==> config.mk <==
export PLATFORM = ihp-sg13g2
export DESIGN_NAME = mem_dump_reader
export DESIGN_NICKNAME = d
export VERILOG_FILES = /design/src/rtl/mem_dump_reader.sv
export SDC_FILE = /design/constraint.sdc
export NUM_CORES = 1
export LEC_CHECK = 0
export BUFFER_PORTS_ARGS = -buffer_cell sg13g2_buf_2
export CORE_ASPECT_RATIO = 1.5
export CORE_MARGIN = 20
export CORE_UTILIZATION = 54
export CTS_BUF_LIST = sg13g2_buf_8
export DETAILED_ROUTE_END_ITERATION = 8
export HOLD_SLACK_MARGIN = 0.03
export PLACE_DENSITY_LB_ADDON = 0.05
export SYNTH_ARGS = -nofsm -noshare
export SYNTH_HDL_FRONTEND = slang
export SYNTH_SLANG_ARGS = --single-unit
==> constraint.sdc <==
create_clock -name i_clock -period 1.5 [get_ports i_clock]
set_input_delay 0.15 -clock i_clock [delete_from_list [all_inputs] [get_ports i_clock]]
set_output_delay 0.15 -clock i_clock [all_outputs]
set_load 0.005 [all_outputs]
==> src/rtl/mem_dump_reader.sv <==
// Debug memory dump reader: walks data-memory words 0..DEPTH-1 and streams
// each word MSB byte first over a valid/ready byte interface.
module mem_dump_reader #(
    parameter int DATA_WIDTH = 32,
    parameter int DEPTH      = 32
) (
    input  logic                  i_clock,
    input  logic                  i_reset_n,
    input  logic                  i_start,
    output logic [DATA_WIDTH-1:0] o_address,
    output logic                  o_memread,
    output logic                  o_memwrite,
    input  logic [DATA_WIDTH-1:0] i_dataread,
    output logic [7:0]            o_tx_data,
    output logic                  o_tx_valid,
    input  logic                  i_tx_ready,
    output logic                  o_busy,
    output logic                  o_done
);

    localparam int BYTES = DATA_WIDTH / 8;
    localparam int CNT_W = (BYTES > 1) ? $clog2(BYTES) : 1;
    localparam int IDX_W = (DEPTH > 1) ? $clog2(DEPTH) : 1;
    localparam logic [CNT_W-1:0] CNT_LAST = CNT_W'(BYTES - 1);
    localparam logic [IDX_W-1:0] IDX_LAST = IDX_W'(DEPTH - 1);

    typedef enum logic [2:0] {
        IDLE  = 3'd0,
        READ  = 3'd1,
        LATCH = 3'd2,
        SEND  = 3'd3,
        DONE  = 3'd4
    } state_t;

    state_t                  state_r, state_s;
    logic [IDX_W-1:0]        idx_r, idx_s;
    logic [CNT_W-1:0]        cnt_r, cnt_s;
    logic [DATA_WIDTH-1:0]   word_r, word_s, word_shift_s;
    logic [DATA_WIDTH-1:0]   addr_r, addr_s;
    logic                    memread_r, memread_s;
    logic [7:0]              tx_data_r, tx_data_s;
    logic                    tx_valid_r, tx_valid_s;
    logic                    busy_r, busy_s;
    logic                    done_r, done_s;

    // Next-state and next-output logic for the dump sequencer
    always_comb begin
        state_s      = state_r;
        idx_s        = idx_r;
        cnt_s        = cnt_r;
        word_s       = word_r;
        addr_s       = addr_r;
        memread_s    = memread_r;
        tx_data_s    = tx_data_r;
        tx_valid_s   = tx_valid_r;
        busy_s       = busy_r;
        done_s       = 1'b0;
        word_shift_s = word_r << 4'd8;
        case (state_r)
            IDLE: begin
                if (i_start) begin
                    state_s   = READ;
                    idx_s     = '0;
                    addr_s    = '0;
                    memread_s = 1'b1;
                    busy_s    = 1'b1;
                end else begin
                    state_s = IDLE;
                end
            end
            READ: begin
                state_s = LATCH;
            end
            LATCH: begin
                word_s     = i_dataread;
                memread_s  = 1'b0;
                tx_data_s  = i_dataread[DATA_WIDTH-1 -: 8];
                tx_valid_s = 1'b1;
                cnt_s      = '0;
                state_s    = SEND;
            end
            SEND: begin
                if (tx_valid_r && i_tx_ready) begin
                    if (cnt_r == CNT_LAST) begin
                        tx_valid_s = 1'b0;
                        if (idx_r != IDX_LAST) begin
                            idx_s     = idx_r + IDX_W'(1);
                            addr_s    = DATA_WIDTH'(idx_r + IDX_W'(1));
                            memread_s = 1'b1;
                            state_s   = READ;
                        end else begin
                            done_s  = 1'b1;
                            state_s = DONE;
                        end
                    end else begin
                        // Word register shifts so the next lower byte is always at the top
                        cnt_s     = cnt_r + CNT_W'(1);
                        word_s    = word_shift_s;
                        tx_data_s = word_shift_s[DATA_WIDTH-1 -: 8];
                    end
                end else begin
                    state_s = SEND;
                end
            end
            DONE: begin
                busy_s  = 1'b0;
                addr_s  = '0;
                state_s = IDLE;
            end
            default: begin
                state_s    = IDLE;
                memread_s  = 1'b0;
                tx_valid_s = 1'b0;
                busy_s     = 1'b0;
                addr_s     = '0;
            end
        endcase
    end

    // State and registered-output update
    always_ff @(posedge i_clock or negedge i_reset_n) begin
        if (!i_reset_n) begin
            state_r    <= IDLE;
            idx_r      <= '0;
            cnt_r      <= '0;
            word_r     <= '0;
            addr_r     <= '0;
            memread_r  <= 1'b0;
            tx_data_r  <= 8'h00;
            tx_valid_r <= 1'b0;
            busy_r     <= 1'b0;
            done_r     <= 1'b0;
        end else begin
            state_r    <= state_s;
            idx_r      <= idx_s;
            cnt_r      <= cnt_s;
            word_r     <= word_s;
            addr_r     <= addr_s;
            memread_r  <= memread_s;
            tx_data_r  <= tx_data_s;
            tx_valid_r <= tx_valid_s;
            busy_r     <= busy_s;
            done_r     <= done_s;
        end
    end

    assign o_address  = addr_r;
    assign o_memread  = memread_r;
    assign o_memwrite = 1'b0;
    assign o_tx_data  = tx_data_r;
    assign o_tx_valid = tx_valid_r;
    assign o_busy     = busy_r;
    assign o_done     = done_r;

endmodule

==> ihp-sg13g2_excerpts/config.mk <==
# From ihp-sg13g2/config.mk (excerpt)
# The design's config.mk overrides what is set with ?=.
export DONT_USE_CELLS += \
sg13g2_lgcp_1 \
sg13g2_sighold \
sg13g2_slgcp_1 \
sg13g2_dfrbp_2
export IO_PLACER_V ?= Metal2
export IO_PLACER_H ?= Metal3
export CORE_MARGIN ?= 17.5
export PLACE_DENSITY ?= 0.65
export MIN_ROUTING_LAYER    ?= Metal2
export MAX_ROUTING_LAYER    ?= Metal5
==> ihp-sg13g2_excerpts/tech.lef <==
# From ihp-sg13g2/lef/sg13g2_tech.lef (excerpt)
LAYER Metal1
  TYPE ROUTING ;
  DIRECTION HORIZONTAL ;
  PITCH 0.42 ;
  WIDTH 0.16 ;
END Metal1
LAYER Metal2
  TYPE ROUTING ;
  DIRECTION VERTICAL ;
  PITCH 0.48 ;
  WIDTH 0.20 ;
END Metal2
LAYER Metal3
  TYPE ROUTING ;
  DIRECTION HORIZONTAL ;
  PITCH 0.42 ;
  WIDTH 0.20 ;
END Metal3
LAYER Metal4
  TYPE ROUTING ;
  DIRECTION VERTICAL ;
  PITCH 0.48 ;
  WIDTH 0.20 ;
END Metal4
LAYER Metal5
  TYPE ROUTING ;
  DIRECTION HORIZONTAL ;
  PITCH 0.42 ;
  WIDTH 0.20 ;
END Metal5
# From ihp-sg13g2/lef/sg13g2_stdcell.lef (excerpt)
SITE CoreSite
  CLASS CORE ;
  SIZE 0.48 BY 3.78 ;
END CoreSite
==> ihp-sg13g2_excerpts/setRC.tcl <==
# From ihp-sg13g2/setRC.tcl (excerpt)
# kohm/um and pF/um, for estimates until the routed wires are extracted.
set_layer_rc -layer Metal2 -resistance 2.53519E-03 -capacitance 1.69121E-04
set_layer_rc -layer Metal3 -resistance 1.54329E-03 -capacitance 1.82832E-04
set_layer_rc -layer Metal4 -resistance 6.31424E-04 -capacitance 1.66454E-04
set_layer_rc -layer Metal5 -resistance 6.84051E-04 -capacitance 8.57431E-05
set_wire_rc -signal -resistance 2.07259E-03 -capacitance 1.73072E-04
set_wire_rc -clock -resistance 2.48603E-03 -capacitance 1.44812E-04
==> ihp-sg13g2_excerpts/cells.lib <==
/* An excerpt, not the whole library; the values are those that the flow read. It holds, for a
   selection of cell families, the type with the most instances after synthesis (run 1). Some cells
   of the worst setup path after synthesis (run 1) are included. Delay tables are given for some
   arcs of that path, cut to the rows and columns near its slews and loads. Of an arc's conditions,
   only those that set its delay on the path are kept. The other tables are samples, cut to their
   first index points. Other cells, attributes and tables are omitted. */
/* ihp-sg13g2/lib/sg13g2_stdcell_typ_1p20V_25C.lib */
library (sg13g2_stdcell_typ_1p20V_25C) {
  delay_model : table_lookup;
  capacitive_load_unit (1,pf);
  leakage_power_unit : "1pW";
  time_unit : "1ns";
  voltage_unit : "1V";
  nom_temperature : 25;
  nom_voltage : 1.2;
  operating_conditions (sg13g2_stdcell_typ_1p20V_25C) {
    process : 1;
    temperature : 25;
    voltage : 1.2;
  }
  power_lut_template (POWER_7x7ds1) {
    variable_1 : input_transition_time;
    variable_2 : total_output_net_capacitance;
  }
  lu_table_template (TIMING_DELAY_7x7ds1) {
    variable_1 : input_net_transition;
    variable_2 : total_output_net_capacitance;
  }
  power_lut_template (passive_POWER_7x1ds1) {
    variable_1 : input_transition_time;
  }
  cell (sg13g2_a221oi_1) {
    area : 14.5152;
    pin (Y) {
      direction : "output";
      function : "!((A1*A2)+(B1*B2)+C1)";
      timing () {
        related_pin : "A1";
        timing_sense : negative_unate;
        timing_type : combinational;
        when : "(A2 * B1 * !B2 * !C1)";
        cell_rise (TIMING_DELAY_7x7ds1) {
          index_1 ("0.0186, 0.0966");
          index_2 ("0.001, 0.0234");
          values ( \
            "0.10679, 0.30735", \
            "0.135137, 0.3378" \
          );
        }
      }
    }
    pin (A1) {
      direction : "input";
      capacitance : 0.00296655;
    }
    pin (A2) {
      direction : "input";
      capacitance : 0.00300247;
    }
    pin (B1) {
      direction : "input";
      capacitance : 0.00292453;
    }
    pin (B2) {
      direction : "input";
      capacitance : 0.00302059;
    }
    pin (C1) {
      direction : "input";
      capacitance : 0.0028559;
    }
  }
  cell (sg13g2_and3_2) {
    area : 12.7008;
    pin (X) {
      direction : "output";
      function : "(A*B*C)";
      timing () {
        related_pin : "B";
        timing_sense : positive_unate;
        timing_type : combinational;
        cell_rise (TIMING_DELAY_7x7ds1) {
          index_1 ("0.0186, 0.0966");
          index_2 ("0.001, 0.0468");
          values ( \
            "0.121094, 0.210044", \
            "0.153584, 0.242931" \
          );
        }
      }
    }
    pin (A) {
      direction : "input";
      capacitance : 0.00255446;
    }
    pin (B) {
      direction : "input";
      capacitance : 0.00252396;
    }
    pin (C) {
      direction : "input";
      capacitance : 0.00252784;
    }
  }
  cell (sg13g2_buf_1) {
    area : 7.2576;
    cell_leakage_power : 110.317;
    pin (X) {
      direction : "output";
      function : "A";
    }
    pin (A) {
      direction : "input";
      capacitance : 0.00226339;
    }
  }
  cell (sg13g2_buf_4) {
    area : 14.5152;
    pin (X) {
      direction : "output";
      function : "A";
      timing () {
        related_pin : "A";
        timing_sense : positive_unate;
        timing_type : combinational;
        cell_fall (TIMING_DELAY_7x7ds1) {
          index_1 ("0.0186, 0.0966");
          index_2 ("0.001, 0.0936");
          values ( \
            "0.0624446, 0.126646", \
            "0.0998451, 0.165055" \
          );
        }
      }
    }
    pin (A) {
      direction : "input";
      capacitance : 0.00370215;
    }
  }
  cell (sg13g2_buf_8) {
    area : 23.5872;
    pin (X) {
      direction : "output";
      function : "A";
      timing () {
        related_pin : "A";
        timing_sense : positive_unate;
        timing_type : combinational;
        cell_rise (TIMING_DELAY_7x7ds1) {
          index_1 ("0.0186, 0.0966");
          index_2 ("0.001, 0.1872");
          values ( \
            "0.0558704, 0.128711", \
            "0.0936785, 0.167695" \
          );
        }
      }
    }
    pin (A) {
      direction : "input";
      capacitance : 0.00856578;
    }
  }
  cell (sg13g2_dfrbpq_1) {
    area : 48.9888;
    cell_leakage_power : 510.516;
    pin (Q) {
      direction : "output";
      function : "IQ";
      timing () {
        related_pin : "CLK";
        timing_sense : non_unate;
        timing_type : rising_edge;
        cell_rise (TIMING_DELAY_7x7ds1) {
          index_1 ("0.0186, 0.0966, 0.174");
          index_2 ("0.001, 0.0234");
          values ( \
            "0.156312, 0.221556", \
            "0.193883, 0.259702", \
            "0.219552, 0.28525" \
          );
        }
      }
    }
    pin (CLK) {
      direction : "input";
      capacitance : 0.00276968;
      internal_power () {
        rise_power (passive_POWER_7x1ds1) {
          index_1 ("0.0186, 0.0966, 0.174");
          values ( \
            "0.0110468, 0.0106605, 0.0106869" \
          );
        }
      }
    }
    pin (D) {
      direction : "input";
      capacitance : 0.00141962;
    }
    pin (RESET_B) {
      direction : "input";
      capacitance : 0.00508666;
    }
    ff (IQ,IQN) {
      clear : "RESET_B'";
      clocked_on : "CLK";
      next_state : "D";
    }
  }
  cell (sg13g2_mux2_1) {
    area : 18.144;
    cell_leakage_power : 246.339;
    pin (X) {
      direction : "output";
      function : "(!S*A0)+(S*A1)";
      internal_power () {
        related_pin : "S";
        rise_power (POWER_7x7ds1) {
          index_1 ("0.0186, 0.0966, 0.174");
          index_2 ("0.001, 0.0234");
          values ( \
            "0.00907677, 0.00945737", \
            "0.00898543, 0.00934673", \
            "0.00895423, 0.00924473" \
          );
        }
      }
    }
    pin (A0) {
      direction : "input";
      capacitance : 0.00278055;
    }
    pin (A1) {
      direction : "input";
      capacitance : 0.00288461;
    }
    pin (S) {
      direction : "input";
      capacitance : 0.00505031;
    }
  }
  cell (sg13g2_nand2_1) {
    area : 7.2576;
    cell_leakage_power : 81.2456;
    pin (Y) {
      direction : "output";
      function : "!(A*B)";
    }
    pin (A) {
      direction : "input";
      capacitance : 0.00288593;
    }
    pin (B) {
      direction : "input";
      capacitance : 0.00297812;
    }
  }
  cell (sg13g2_nand3_1) {
    area : 9.072;
    pin (Y) {
      direction : "output";
      function : "!(A*B*C)";
      timing () {
        related_pin : "C";
        timing_sense : negative_unate;
        timing_type : combinational;
        cell_fall (TIMING_DELAY_7x7ds1) {
          index_1 ("0.0186, 0.0966, 0.174");
          index_2 ("0.001, 0.0234");
          values ( \
            "0.0571511, 0.192513", \
            "0.0828929, 0.223763", \
            "0.099889, 0.250183" \
          );
        }
      }
    }
    pin (A) {
      direction : "input";
      capacitance : 0.00287977;
    }
    pin (B) {
      direction : "input";
      capacitance : 0.00300949;
    }
    pin (C) {
      direction : "input";
      capacitance : 0.00297917;
    }
  }
  cell (sg13g2_nor3_1) {
    area : 9.072;
    pin (Y) {
      direction : "output";
      function : "!(A+B+C)";
      timing () {
        related_pin : "B";
        timing_sense : negative_unate;
        timing_type : combinational;
        cell_fall (TIMING_DELAY_7x7ds1) {
          index_1 ("0.0186, 0.0966");
          index_2 ("0.001, 0.0234");
          values ( \
            "0.0273602, 0.0768107", \
            "0.0555303, 0.123415" \
          );
        }
      }
    }
    pin (A) {
      direction : "input";
      capacitance : 0.00301098;
    }
    pin (B) {
      direction : "input";
      capacitance : 0.00302226;
    }
    pin (C) {
      direction : "input";
      capacitance : 0.00289876;
    }
  }
}
* Use of the excerpt's cells after synthesis (run 1) *
instances and area
  cell              number  area (sq um)
  dfrbpq_1          52      2547.4
  mux2_1            48      870.9
  buf_1             30      217.7
  nand2_1           26      188.7
  nor3_1            5       45.4
  buf_4             4       58.1
  buf_8             1       23.6
  a221oi_1          1       14.5
  and3_2            1       12.7
  nand3_1           1       9.1
  other types (17)  76      711.1
  all cells         245     4699.1

* Worst setup path after synthesis (run 1), arc by arc *
No wires, ideal clock.

start of the path
  kind = register to register
  clock arrival at the launching flip-flop = 0.0000 ns

arc by arc
  cell      arc       transitions   slew at the input (ns)  output load (pF)  arc delay (ns)
  dfrbpq_1  CLK to Q  rise to rise  0.0000                  0.0087            0.1698
  buf_8     A to X    rise to rise  0.0467                  0.0294            0.0807
  and3_2    B to X    rise to rise  0.0293                  0.0175            0.1576
  nand3_1   C to Y    rise to fall  0.0623                  0.0036            0.0873
  buf_4     A to X    fall to fall  0.0642                  0.0216            0.0987
  a221oi_1  A1 to Y   fall to rise  0.0328                  0.0027            0.1268
  buf_2     A to X    rise to rise  0.1034                  0.0237            0.1310
  nor3_1    B to Y    rise to fall  0.0614                  0.0026            0.0470
  a21o_1    B1 to X   fall to fall  0.0328                  0.0014            0.0973

at the end point
  arrival = 0.9961 ns
  required time = 1.3811 ns
  setup slack = 0.3850 ns

==> report_table.html, run 1 <==
<table>
<tr><th>Metric</th><th>Value</th></tr>
<tr><th colspan="2">Die</th></tr>
<tr><td>I/O pins</td><td>81</td></tr>
<tr><td>Site row count</td><td>29</td></tr>
<tr><td>Standard cell core area</td><td>8310 um^2</td></tr>
<tr><td>DIE WIDTH</td><td>116 um</td></tr>
<tr><td>Vertical die dimension</td><td>154 um</td></tr>
<tr><td>Effective utilization at floorplan</td><td>0.565</td></tr>
<tr><td>Tap Cells</td><td>0</td></tr>
<tr><td>Area of the die</td><td>17900 um^2</td></tr>
<tr><th colspan="2">Power</th></tr>
<tr><td>Switching part of the total power</td><td>0.226</td></tr>
<tr><td>Maximum ir drop on the vdd rail</td><td>6.05 mV</td></tr>
<tr><td>P_leak</td><td>209 nW</td></tr>
<tr><td>Ratio of total power to cell area</td><td>893 nW/um^2</td></tr>
<tr><td>Internal power consumption</td><td>3.79 mW</td></tr>
<tr><td>Relative contribution of sequential cells to total power</td><td>0.549</td></tr>
<tr><td>Clock group share of total power</td><td>0.159</td></tr>
<tr><td>Switching power of the nets</td><td>1.10 mW</td></tr>
<tr><td>Portion of total power attributed to combinational logic</td><td>0.292</td></tr>
<tr><td>Power, Total</td><td>4.89 mW</td></tr>
<tr><th colspan="2">Timing</th></tr>
<tr><td>Total negative slack</td><td>0 ns</td></tr>
<tr><td>Rel. slew slack</td><td>0.848</td></tr>
<tr><td>Setup repair after global routing missed its margin</td><td>false</td></tr>
<tr><td>Post-layout min period</td><td>1.29 ns</td></tr>
<tr><td>Hold slack final</td><td>0.146 ns</td></tr>
<tr><td>Upper clock frequency limit</td><td>0.776 GHz</td></tr>
<tr><td>Transition time at the pin with the least slew margin</td><td>0.382 ns</td></tr>
<tr><td>Tcrit/Tclk final</td><td>0.859</td></tr>
<tr><td>Worst-case clock skew</td><td>0.00188 ns</td></tr>
<tr><td>Final hold vios</td><td>0</td></tr>
<tr><td>Worst Setup Slack, final</td><td>0.211 ns</td></tr>
<tr><td>Max-slew violation total from the final report</td><td>0</td></tr>
<tr><td>Pins over their fanout limit</td><td>0</td></tr>
<tr><td>Final setup viols</td><td>0</td></tr>
<tr><th colspan="2">Critical path</th></tr>
<tr><td>Endpoint class of the critical path</td><td>flip-flop</td></tr>
<tr><td>Type of the setup path with the least slack</td><td>flip-flop to flip-flop</td></tr>
<tr><td>WP depth</td><td>6</td></tr>
<tr><td>Timing startpoint of the critical path</td><td>o_tx_valid</td></tr>
<tr><td>Crit path max fanout</td><td>8</td></tr>
<tr><td>Type of element launching the critical path</td><td>flip-flop</td></tr>
<tr><td>Depth of the most critical reg-to-reg path</td><td>6</td></tr>
<tr><td>Beginning of the worst register-to-register path</td><td>o_tx_valid</td></tr>
<tr><td>Critical R2R Capture</td><td>o_address[1]</td></tr>
<tr><td>Master of the slowest instance on the critical path</td><td>dfrbpq_1</td></tr>
<tr><td>Crit path max-delay family</td><td>simple AND/OR/NAND/NOR gates</td></tr>
<tr><td>Endpoint required time on the critical path</td><td>1.55 ns</td></tr>
<tr><td>Flop-to-flop setup slack</td><td>0.21 ns</td></tr>
<tr><td>Capture point of the critical path</td><td>o_address[1]</td></tr>
<tr><td>Cells traversed along the worst timing path</td><td>nand4_1, nor2_1, a221oi_1, buf_1, nor3_1, a21o_1</td></tr>
<tr><td>Crit-path max cell delay</td><td>0.24 ns</td></tr>
<tr><td>Signal arrival time at the worst endpoint</td><td>1.34 ns</td></tr>
<tr><td>Critical path buffer and inverter count</td><td>1</td></tr>
<tr><th colspan="2">Clocking</th></tr>
<tr><td>CTS tree</td><td>built</td></tr>
<tr><td>Maximum clock path buffer count</td><td>2</td></tr>
<tr><td>Clock slew at the register clock pins of the worst setup and hold paths</td><td>0.03 ns</td></tr>
<tr><td>Cells resized by post-CTS repair</td><td>0</td></tr>
<tr><td>Number of buffers inserted by post-CTS setup repair</td><td>0</td></tr>
<tr><td>TritonCTS sink count</td><td>52</td></tr>
<tr><td>Number of hold buffers added after cts</td><td>0</td></tr>
<tr><td>Number of buffers inserted during clock tree synthesis</td><td>9</td></tr>
<tr><td>Clock tree root driver cell</td><td>buf_8</td></tr>
<tr><td>Number of H-tree levels</td><td>3</td></tr>
<tr><td>Clock Latency Late Sink</td><td>0.17 ns</td></tr>
<tr><th colspan="2">Layout</th></tr>
<tr><td>Synthesis-to-finish area growth</td><td>16.5%</td></tr>
<tr><td>Final design instance area without fill</td><td>5480 um^2</td></tr>
<tr><td>Count of non-filler cells in the finished layout</td><td>326</td></tr>
<tr><td>Fin util</td><td>0.659</td></tr>
<tr><td>Total number of nets in the final design</td><td>360</td></tr>
<tr><td>Fill cells</td><td>413</td></tr>
<tr><td>Count of antenna diodes in the layout</td><td>0</td></tr>
<tr><td>Fraction of layout cells with a size suffix above 1</td><td>0.212</td></tr>
<tr><th colspan="2">Placed design</th></tr>
<tr><td>Gp weighted congestion</td><td>0.539</td></tr>
<tr><td>Estimated wirelength of the detail-placed design</td><td>6590 um</td></tr>
<tr><td>Number of instances in the placed design</td><td>313</td></tr>
<tr><td>Worst setup slack before clock tree synthesis</td><td>0.262 ns</td></tr>
<tr><td>Post-DP Area</td><td>5240 um^2</td></tr>
<tr><td>Number of buffers added on ports</td><td>53</td></tr>
<tr><th colspan="2">Synthesis</th></tr>
<tr><td>Portion of the post-synthesis area used by sequential elements</td><td>0.542</td></tr>
<tr><td>Fraction of post-synthesis cell area in the top cell type by area</td><td>0.542</td></tr>
<tr><td>Leading post-synthesis cells by cell area</td><td>dfrbpq_1, mux2_1, buf_1</td></tr>
<tr><td>Gate count of the mapped netlist</td><td>245</td></tr>
<tr><td>Netlist area before placement</td><td>4700 um^2</td></tr>
<tr><td>Yosys top cell by area</td><td>dfrbpq_1</td></tr>
<tr><td>Synthesis warning total</td><td>1</td></tr>
<tr><td>Flip-flop and latch count after synthesis</td><td>52</td></tr>
<tr><td>Avg Cell Area, Syn</td><td>19.2 um^2</td></tr>
<tr><td>Number of distinct library cells after synthesis</td><td>27</td></tr>
<tr><th colspan="2">Drt</th></tr>
<tr><td>Iteration-0 DRC count of the detailed router</td><td>69</td></tr>
<tr><td>Detailed-routed wire length on Metal3</td><td>3350 um</td></tr>
<tr><td>Routed length on Metal2</td><td>4780 um</td></tr>
<tr><td>Wire length reported by the detailed router</td><td>8310 um</td></tr>
<tr><td>Antenna Violating Nets Remaining</td><td>0</td></tr>
<tr><td>Metal4 Routed Length</td><td>188 um</td></tr>
<tr><td>Count of vias placed by the detailed router</td><td>1838</td></tr>
<tr><td>Drt via density</td><td>5.64</td></tr>
<tr><td>Final routed wire length divided by cell count</td><td>25.5 um</td></tr>
<tr><td>DRC violations left</td><td>0</td></tr>
<tr><td>Length of the first detailed-routing pass in iterations</td><td>4</td></tr>
<tr><th colspan="2">GRT</th></tr>
<tr><td>Maximum number of pins on one net before global-route repair</td><td>9</td></tr>
<tr><td>Total GRT Usage</td><td>0.0667</td></tr>
<tr><td>Residual overflow from global routing</td><td>0</td></tr>
<tr><td>Number of global-route vias before repair</td><td>1979</td></tr>
<tr><td>First-pass GRT wire length</td><td>12900 um</td></tr>
<tr><td>Antenna violations before repair</td><td>0</td></tr>
<tr><th colspan="2">Run status</th></tr>
<tr><td>Result of the run</td><td>complete, no violations</td></tr>
<tr><th colspan="2">Min path</th></tr>
<tr><td>Class of the tightest hold or removal check</td><td>primary input to flip-flop</td></tr>
<tr><td>Launch instance of the worst min-delay path</td><td>i_dataread[0]</td></tr>
<tr><th colspan="2">Run</th></tr>
<tr><td>Total of max-cap violations</td><td>0</td></tr>
</table>
cell usage after synthesis (all sizes together):
master and count:
o21ai 21, nor2b 2, nand3 1, a221oi 1, mux2 48, nand4 4, tielo 1, a21oi 4
nand3b 1, or3 1, or2 1, buf 42, nor3 5, nor2 10, a22oi 5, xnor2 4
inv 7, and2 1, nand2b 1, a21o 5, nand2 26, and3 2, dfrbpq 52
layer usage:
metal	GRT usage	vias up	part of all wire
Metal5	0	-	0
Metal2	0.188	820	0.57
Metal3	0.0918	28	0.40
Metal1	-	990	-
Metal4	0	0	0.023
cells in the final DEF, fill, tap and decap left out, types with 5 or more instances in the layout:
cell type | synthesis | routed
nor2_1 | 10 | 10
nor3_1 | 5 | 5
a21o_1 | 5 | 5
buf_8 | 1 | 9
o21ai_1 | 21 | 21
buf_1 | 30 | 25
nand2_1 | 26 | 26
tielo | 1 | 27
a22oi_1 | 5 | 5
mux2_1 | 48 | 48
buf_2 | 7 | 59
inv_1 | 7 | 11
dfrbpq_1 | 52 | 52
worst min path at each step:
stage	endpoint	depth (start not counted)	slack [ns]
6_report	word_r[0]	3	0.15
5_1_grt	word_r[1]	3	0.14
4_1_cts	word_r[0]	3	0.14
3_5_place_dp	o_address[5]	1	0.27
3_3_place_gp	o_address[5]	1	0.27
2_1_floorplan	cnt_r[0]	0	0.25
final cells by class:
class | instances | area (um^2) | area share
repair buffers | 84 | 717 | 0.131
clock buffers | 9 | 212 | 0.0388
inverters | 7 | 38.1 | 0.00696
clock inverters | 4 | 21.8 | 0.00398
multi-input cells | 143 | 1740 | 0.318
flip-flops and latches | 52 | 2550 | 0.465
tie cells | 27 | 196 | 0.0358
power by group through the flow:
stage | registers (mW) | logic, mW | clock network [mW]
detailed placement | 2.70 | 1.43 | 0
CTS | 2.69 | 1.44 | 0.798
finish | 2.68 | 1.43 | 0.779
floorplan | 2.67 | 1.12 | 0
global placement | 2.70 | 1.42 | 0
global route | 2.72 | 1.58 | 0.845
registers in the layout (all words and copies together), names as in the netlist:
name and flops:
word_r 24, o_tx_data 8, o_address 6, idx_r 5
state_r 3, cnt_r 2, o_busy 1, o_done 1
o_memread 1, o_tx_valid 1
cells by family after synthesis:
logic type                Yosys count  synth area share
and+or+nand+nor                    55            0.0969
DFF                                52             0.542
buffers and inverters              49            0.0853
muxes                              48             0.185
AOI/OAI and AO/OA                  36            0.0764
xor gates and xnor gates            4            0.0124
other                               1           0.00154
worst register-to-register path: cells and delay by family, from the launching register on:
family | cells | stage delay (ns)
AOI/OAI and AO/OA | 2 | 0.23
buffers and inverters | 1 | 0.16
DFF | 1 | 0.24
and+or+nand+nor | 3 | 0.54
No activity file was read; power rests on OpenSTA's default activity.
==> run 2: changes to the inputs <==
--- a/config.mk
+++ b/config.mk
@@ -13,6 +13,7 @@
 export DETAILED_ROUTE_END_ITERATION = 8
 export HOLD_SLACK_MARGIN = 0.03
 export PLACE_DENSITY_LB_ADDON = 0.05
+export SETUP_SLACK_MARGIN = 0.4
 export SYNTH_ARGS = -nofsm -noshare
 export SYNTH_HDL_FRONTEND = slang
 export SYNTH_SLANG_ARGS = --single-unit
==> run 2 against run 1 <==
  * Clock power about the same
  * Count of clock-buffer cells in the layout did not move
  * Largest power group unchanged
  * Hold slack better by 0.0040 ns
  * Flip-flop and latch count is the same
==> report_table.html, run 2 (same netlist as run 1, synthesis figures left out) <==
<table>
<tr><th>Metric</th><th>Value</th></tr>
<tr><th colspan="2">Drt</th></tr>
<tr><td>Wire length reported by the detailed router</td><td>8660 um (was 8310 um)</td></tr>
<tr><td>Metal4 Routed Length</td><td>296 um (was 188 um)</td></tr>
<tr><td>Detailed-routed wire length on Metal3</td><td>3250 um (was 3350 um)</td></tr>
<tr><td>Count of vias placed by the detailed router</td><td>1873 (was 1838)</td></tr>
<tr><td>Length of the first detailed-routing pass in iterations</td><td>4 (unchanged)</td></tr>
<tr><td>DRC violations left</td><td>0 (unchanged)</td></tr>
<tr><td>Final routed wire length divided by cell count</td><td>25.4 um (was 25.5 um)</td></tr>
<tr><td>Routed length on Metal2</td><td>5110 um (was 4780 um)</td></tr>
<tr><td>Drt via density</td><td>5.49 (was 5.64)</td></tr>
<tr><td>Iteration-0 DRC count of the detailed router</td><td>88 (was 69)</td></tr>
<tr><td>Antenna Violating Nets Remaining</td><td>0 (unchanged)</td></tr>
<tr><th colspan="2">Die</th></tr>
<tr><td>Area of the die</td><td>17900 um^2 (unchanged)</td></tr>
<tr><td>Tap Cells</td><td>0 (unchanged)</td></tr>
<tr><td>Effective utilization at floorplan</td><td>0.565 (unchanged)</td></tr>
<tr><td>Vertical die dimension</td><td>154 um (unchanged)</td></tr>
<tr><td>I/O pins</td><td>81 (unchanged)</td></tr>
<tr><td>Standard cell core area</td><td>8310 um^2 (unchanged)</td></tr>
<tr><td>Site row count</td><td>29 (unchanged)</td></tr>
<tr><td>DIE WIDTH</td><td>116 um (unchanged)</td></tr>
<tr><th colspan="2">Run</th></tr>
<tr><td>Total of max-cap violations</td><td>0 (unchanged)</td></tr>
<tr><th colspan="2">Timing</th></tr>
<tr><td>Setup repair after global routing missed its margin</td><td>true (was false)</td></tr>
<tr><td>Final hold vios</td><td>0 (unchanged)</td></tr>
<tr><td>Upper clock frequency limit</td><td>0.883 GHz (was 0.776 GHz)</td></tr>
<tr><td>Hold slack final</td><td>0.150 ns (was 0.146 ns)</td></tr>
<tr><td>Transition time at the pin with the least slew margin</td><td>0.242 ns (was 0.382 ns)</td></tr>
<tr><td>Worst-case clock skew</td><td>0.00385 ns (was 0.00188 ns)</td></tr>
<tr><td>Total negative slack</td><td>0 ns (unchanged)</td></tr>
<tr><td>Max-slew violation total from the final report</td><td>0 (unchanged)</td></tr>
<tr><td>Pins over their fanout limit</td><td>0 (unchanged)</td></tr>
<tr><td>Tcrit/Tclk final</td><td>0.755 (was 0.859)</td></tr>
<tr><td>Post-layout min period</td><td>1.13 ns (was 1.29 ns)</td></tr>
<tr><td>Rel. slew slack</td><td>0.904 (was 0.848)</td></tr>
<tr><td>Final setup viols</td><td>0 (unchanged)</td></tr>
<tr><th colspan="2">Power</th></tr>
<tr><td>Relative contribution of sequential cells to total power</td><td>0.528 (was 0.549)</td></tr>
<tr><td>Portion of total power attributed to combinational logic</td><td>0.319 (was 0.292)</td></tr>
<tr><td>Maximum ir drop on the vdd rail</td><td>9.73 mV (was 6.05 mV)</td></tr>
<tr><td>Switching power of the nets</td><td>1.14 mW (was 1.10 mW)</td></tr>
<tr><td>Clock group share of total power</td><td>0.153 (was 0.159)</td></tr>
<tr><td>Ratio of total power to cell area</td><td>889 nW/um^2 (was 893 nW/um^2)</td></tr>
<tr><td>P_leak</td><td>200 nW (was 209 nW)</td></tr>
<tr><td>Switching part of the total power</td><td>0.225 (was 0.226)</td></tr>
<tr><td>Internal power consumption</td><td>3.95 mW (was 3.79 mW)</td></tr>
<tr><th colspan="2">Critical path</th></tr>
<tr><td>Endpoint required time on the critical path</td><td>1.56 ns (was 1.55 ns)</td></tr>
<tr><td>Crit-path max cell delay</td><td>0.22 ns (was 0.24 ns)</td></tr>
<tr><td>Crit path max fanout</td><td>8 (unchanged)</td></tr>
<tr><td>Flop-to-flop setup slack</td><td>0.37 ns (was 0.21 ns)</td></tr>
<tr><td>Master of the slowest instance on the critical path</td><td>a221oi_1 (was dfrbpq_1)</td></tr>
<tr><td>Signal arrival time at the worst endpoint</td><td>1.19 ns (was 1.34 ns)</td></tr>
<tr><td>Endpoint class of the critical path</td><td>flip-flop (unchanged)</td></tr>
<tr><td>Type of the setup path with the least slack</td><td>flip-flop to flip-flop (unchanged)</td></tr>
<tr><td>Cells traversed along the worst timing path</td><td>and3_2, nand3_1, a221oi_1, buf_2, nor3_1, a21o_1 (was nand4_1, nor2_1, a221oi_1, buf_1, nor3_1, a21o_1)</td></tr>
<tr><td>Type of element launching the critical path</td><td>flip-flop (unchanged)</td></tr>
<tr><th colspan="2">Layout</th></tr>
<tr><td>Synthesis-to-finish area growth</td><td>21.9% (was 16.5%)</td></tr>
<tr><td>Fill cells</td><td>394 (was 413)</td></tr>
<tr><td>Commonest non-fill, non-tap cell in the layout</td><td>buf_2 (unchanged)</td></tr>
<tr><td>Number of flip-flops under the largest register name</td><td>24 (unchanged)</td></tr>
<tr><td>Count of antenna diodes in the layout</td><td>0 (unchanged)</td></tr>
<tr><td>Fraction of layout cells with a size suffix above 1</td><td>0.282 (was 0.212)</td></tr>
<tr><td>Area of the multi-input gates</td><td>1760 um^2 (was 1740 um^2)</td></tr>
<tr><td>Commonest non-fill, non-tap cells in the layout</td><td>buf_2, mux2_1, dfrbpq_1, tielo (was buf_2, dfrbpq_1, mux2_1, tielo, nand2_1)</td></tr>
<tr><td>Top reg by flops</td><td>word_r (unchanged)</td></tr>
<tr><td>Sequential Area</td><td>2560 um^2 (was 2550 um^2)</td></tr>
<tr><td>Total number of nets in the final design</td><td>375 (was 360)</td></tr>
<tr><th colspan="2">Clocking</th></tr>
<tr><td>CTS tree</td><td>built (unchanged)</td></tr>
<tr><td>Number of buffers inserted during clock tree synthesis</td><td>9 (unchanged)</td></tr>
<tr><td>Clock slew at the register clock pins of the worst setup and hold paths</td><td>0.03 ns (about the same)</td></tr>
<tr><td>Number of H-tree levels</td><td>3 (unchanged)</td></tr>
<tr><td>TritonCTS sink count</td><td>52 (unchanged)</td></tr>
<tr><td>Clock tree root driver cell</td><td>buf_8 (unchanged)</td></tr>
<tr><td>Clock Latency Late Sink</td><td>0.17 ns (about the same)</td></tr>
<tr><td>Number of hold buffers added after cts</td><td>0 (unchanged)</td></tr>
<tr><td>Maximum clock path buffer count</td><td>2 (unchanged)</td></tr>
<tr><th colspan="2">GRT</th></tr>
<tr><td>First-pass GRT wire length</td><td>13000 um (was 12900 um)</td></tr>
<tr><td>Antenna violations before repair</td><td>0 (unchanged)</td></tr>
<tr><td>Number of global-route vias before repair</td><td>1930 (was 1979)</td></tr>
<tr><td>Residual overflow from global routing</td><td>0 (unchanged)</td></tr>
<tr><td>Total GRT Usage</td><td>0.0677 (was 0.0667)</td></tr>
<tr><td>Maximum number of pins on one net before global-route repair</td><td>9 (unchanged)</td></tr>
<tr><th colspan="2">Placed design</th></tr>
<tr><td>Gp weighted congestion</td><td>0.535 (was 0.539)</td></tr>
<tr><td>Number of buffers added on ports</td><td>53 (unchanged)</td></tr>
<tr><td>Estimated wirelength of the detail-placed design</td><td>6720 um (was 6590 um)</td></tr>
<tr><th colspan="2">Run status</th></tr>
<tr><td>Result of the run</td><td>complete, no violations (unchanged)</td></tr>
<tr><th colspan="2">Min path</th></tr>
<tr><td>Class of the tightest hold or removal check</td><td>primary input to flip-flop (unchanged)</td></tr>
</table>
run 2: cell count changes in the layout (fill, tap and decap cells not counted), sizes merged:
cell / change
buf: +15
run 2: cell type report:
cell class / count / area share
Clock buffer: 9 / 0.0370
Clock inverter: 4 / 0.00380
Inverter: 7 / 0.00697
Multi-Input combinational cell: 143 / 0.307
Sequential cell: 52 / 0.447
Tie cell: 27 / 0.0342
Timing Repair Buffer: 99 / 0.163
run 2: repair_timing:
| item | in CTS | in global routing |
|---|---|---|
| setup endpoints to repair | 39 | 41 |
| setup buffers | 12 | 8 |
| pin swaps | 6 | 12 |
| gates resized for setup | 16 | 19 |
run 2: worst paths after layout:
| kind | startpoint | endpoint | cells past startpoint |
|---|---|---|---|
| setup reg to reg | idx_r[0] | o_address[1] | 6 |
| max in group asynchronous | i_reset_n | word_r[6] | 3 |
| setup / recovery | idx_r[0] | o_address[1] | 6 |
| hold / removal | i_dataread[7] | word_r[7] | 3 |
| hold reg to reg | o_address[5] | o_address[5] | 1 |
| min in group asynchronous | i_reset_n | word_r[5] | 1 |
run 2: worst max-delay path: cells and delay by family, from the launching register on:
family	cells	cell delay, ns
simple gates	3	0.34
compound gates	2	0.32
flops	1	0.18
buf+inv	1	0.17
run 2: metrics by stage:
stage / util / total power, mW / worst slack (ns) / cells / cell area, um^2
2_1_floorplan: - / 3.79 / 0.400 / 271 / 4890
3_3_place_gp: 0.626 / 4.10 / 0.209 / 308 / 5200
3_5_place_dp: 0.626 / 4.13 / 0.207 / 308 / 5200
4_1_cts: 0.672 / 5.02 / 0.388 / 333 / 5580
5_1_grt: 0.689 / 5.35 / 0.336 / 341 / 5730
6_report: 0.689 / 5.10 / 0.367 / 341 / 5730
run 2: metal layers:
metal   vias to the layer above  share of wire  track usage
Metal4                        0          0.034            0
Metal3                       39           0.38       0.0901
Metal5                        -              0            0
Metal2                      816           0.59        0.195
Metal1                     1018              -            -
run 2: power by group through the flow:
stage               registers [mW]  clock network, mW  logic [mW]
floorplan                     2.67                  0        1.12
global placement              2.70                  0        1.40
detailed placement            2.71                  0        1.41
CTS                           2.69              0.799        1.53
global route                  2.73              0.848        1.77
finish                        2.69              0.779        1.62
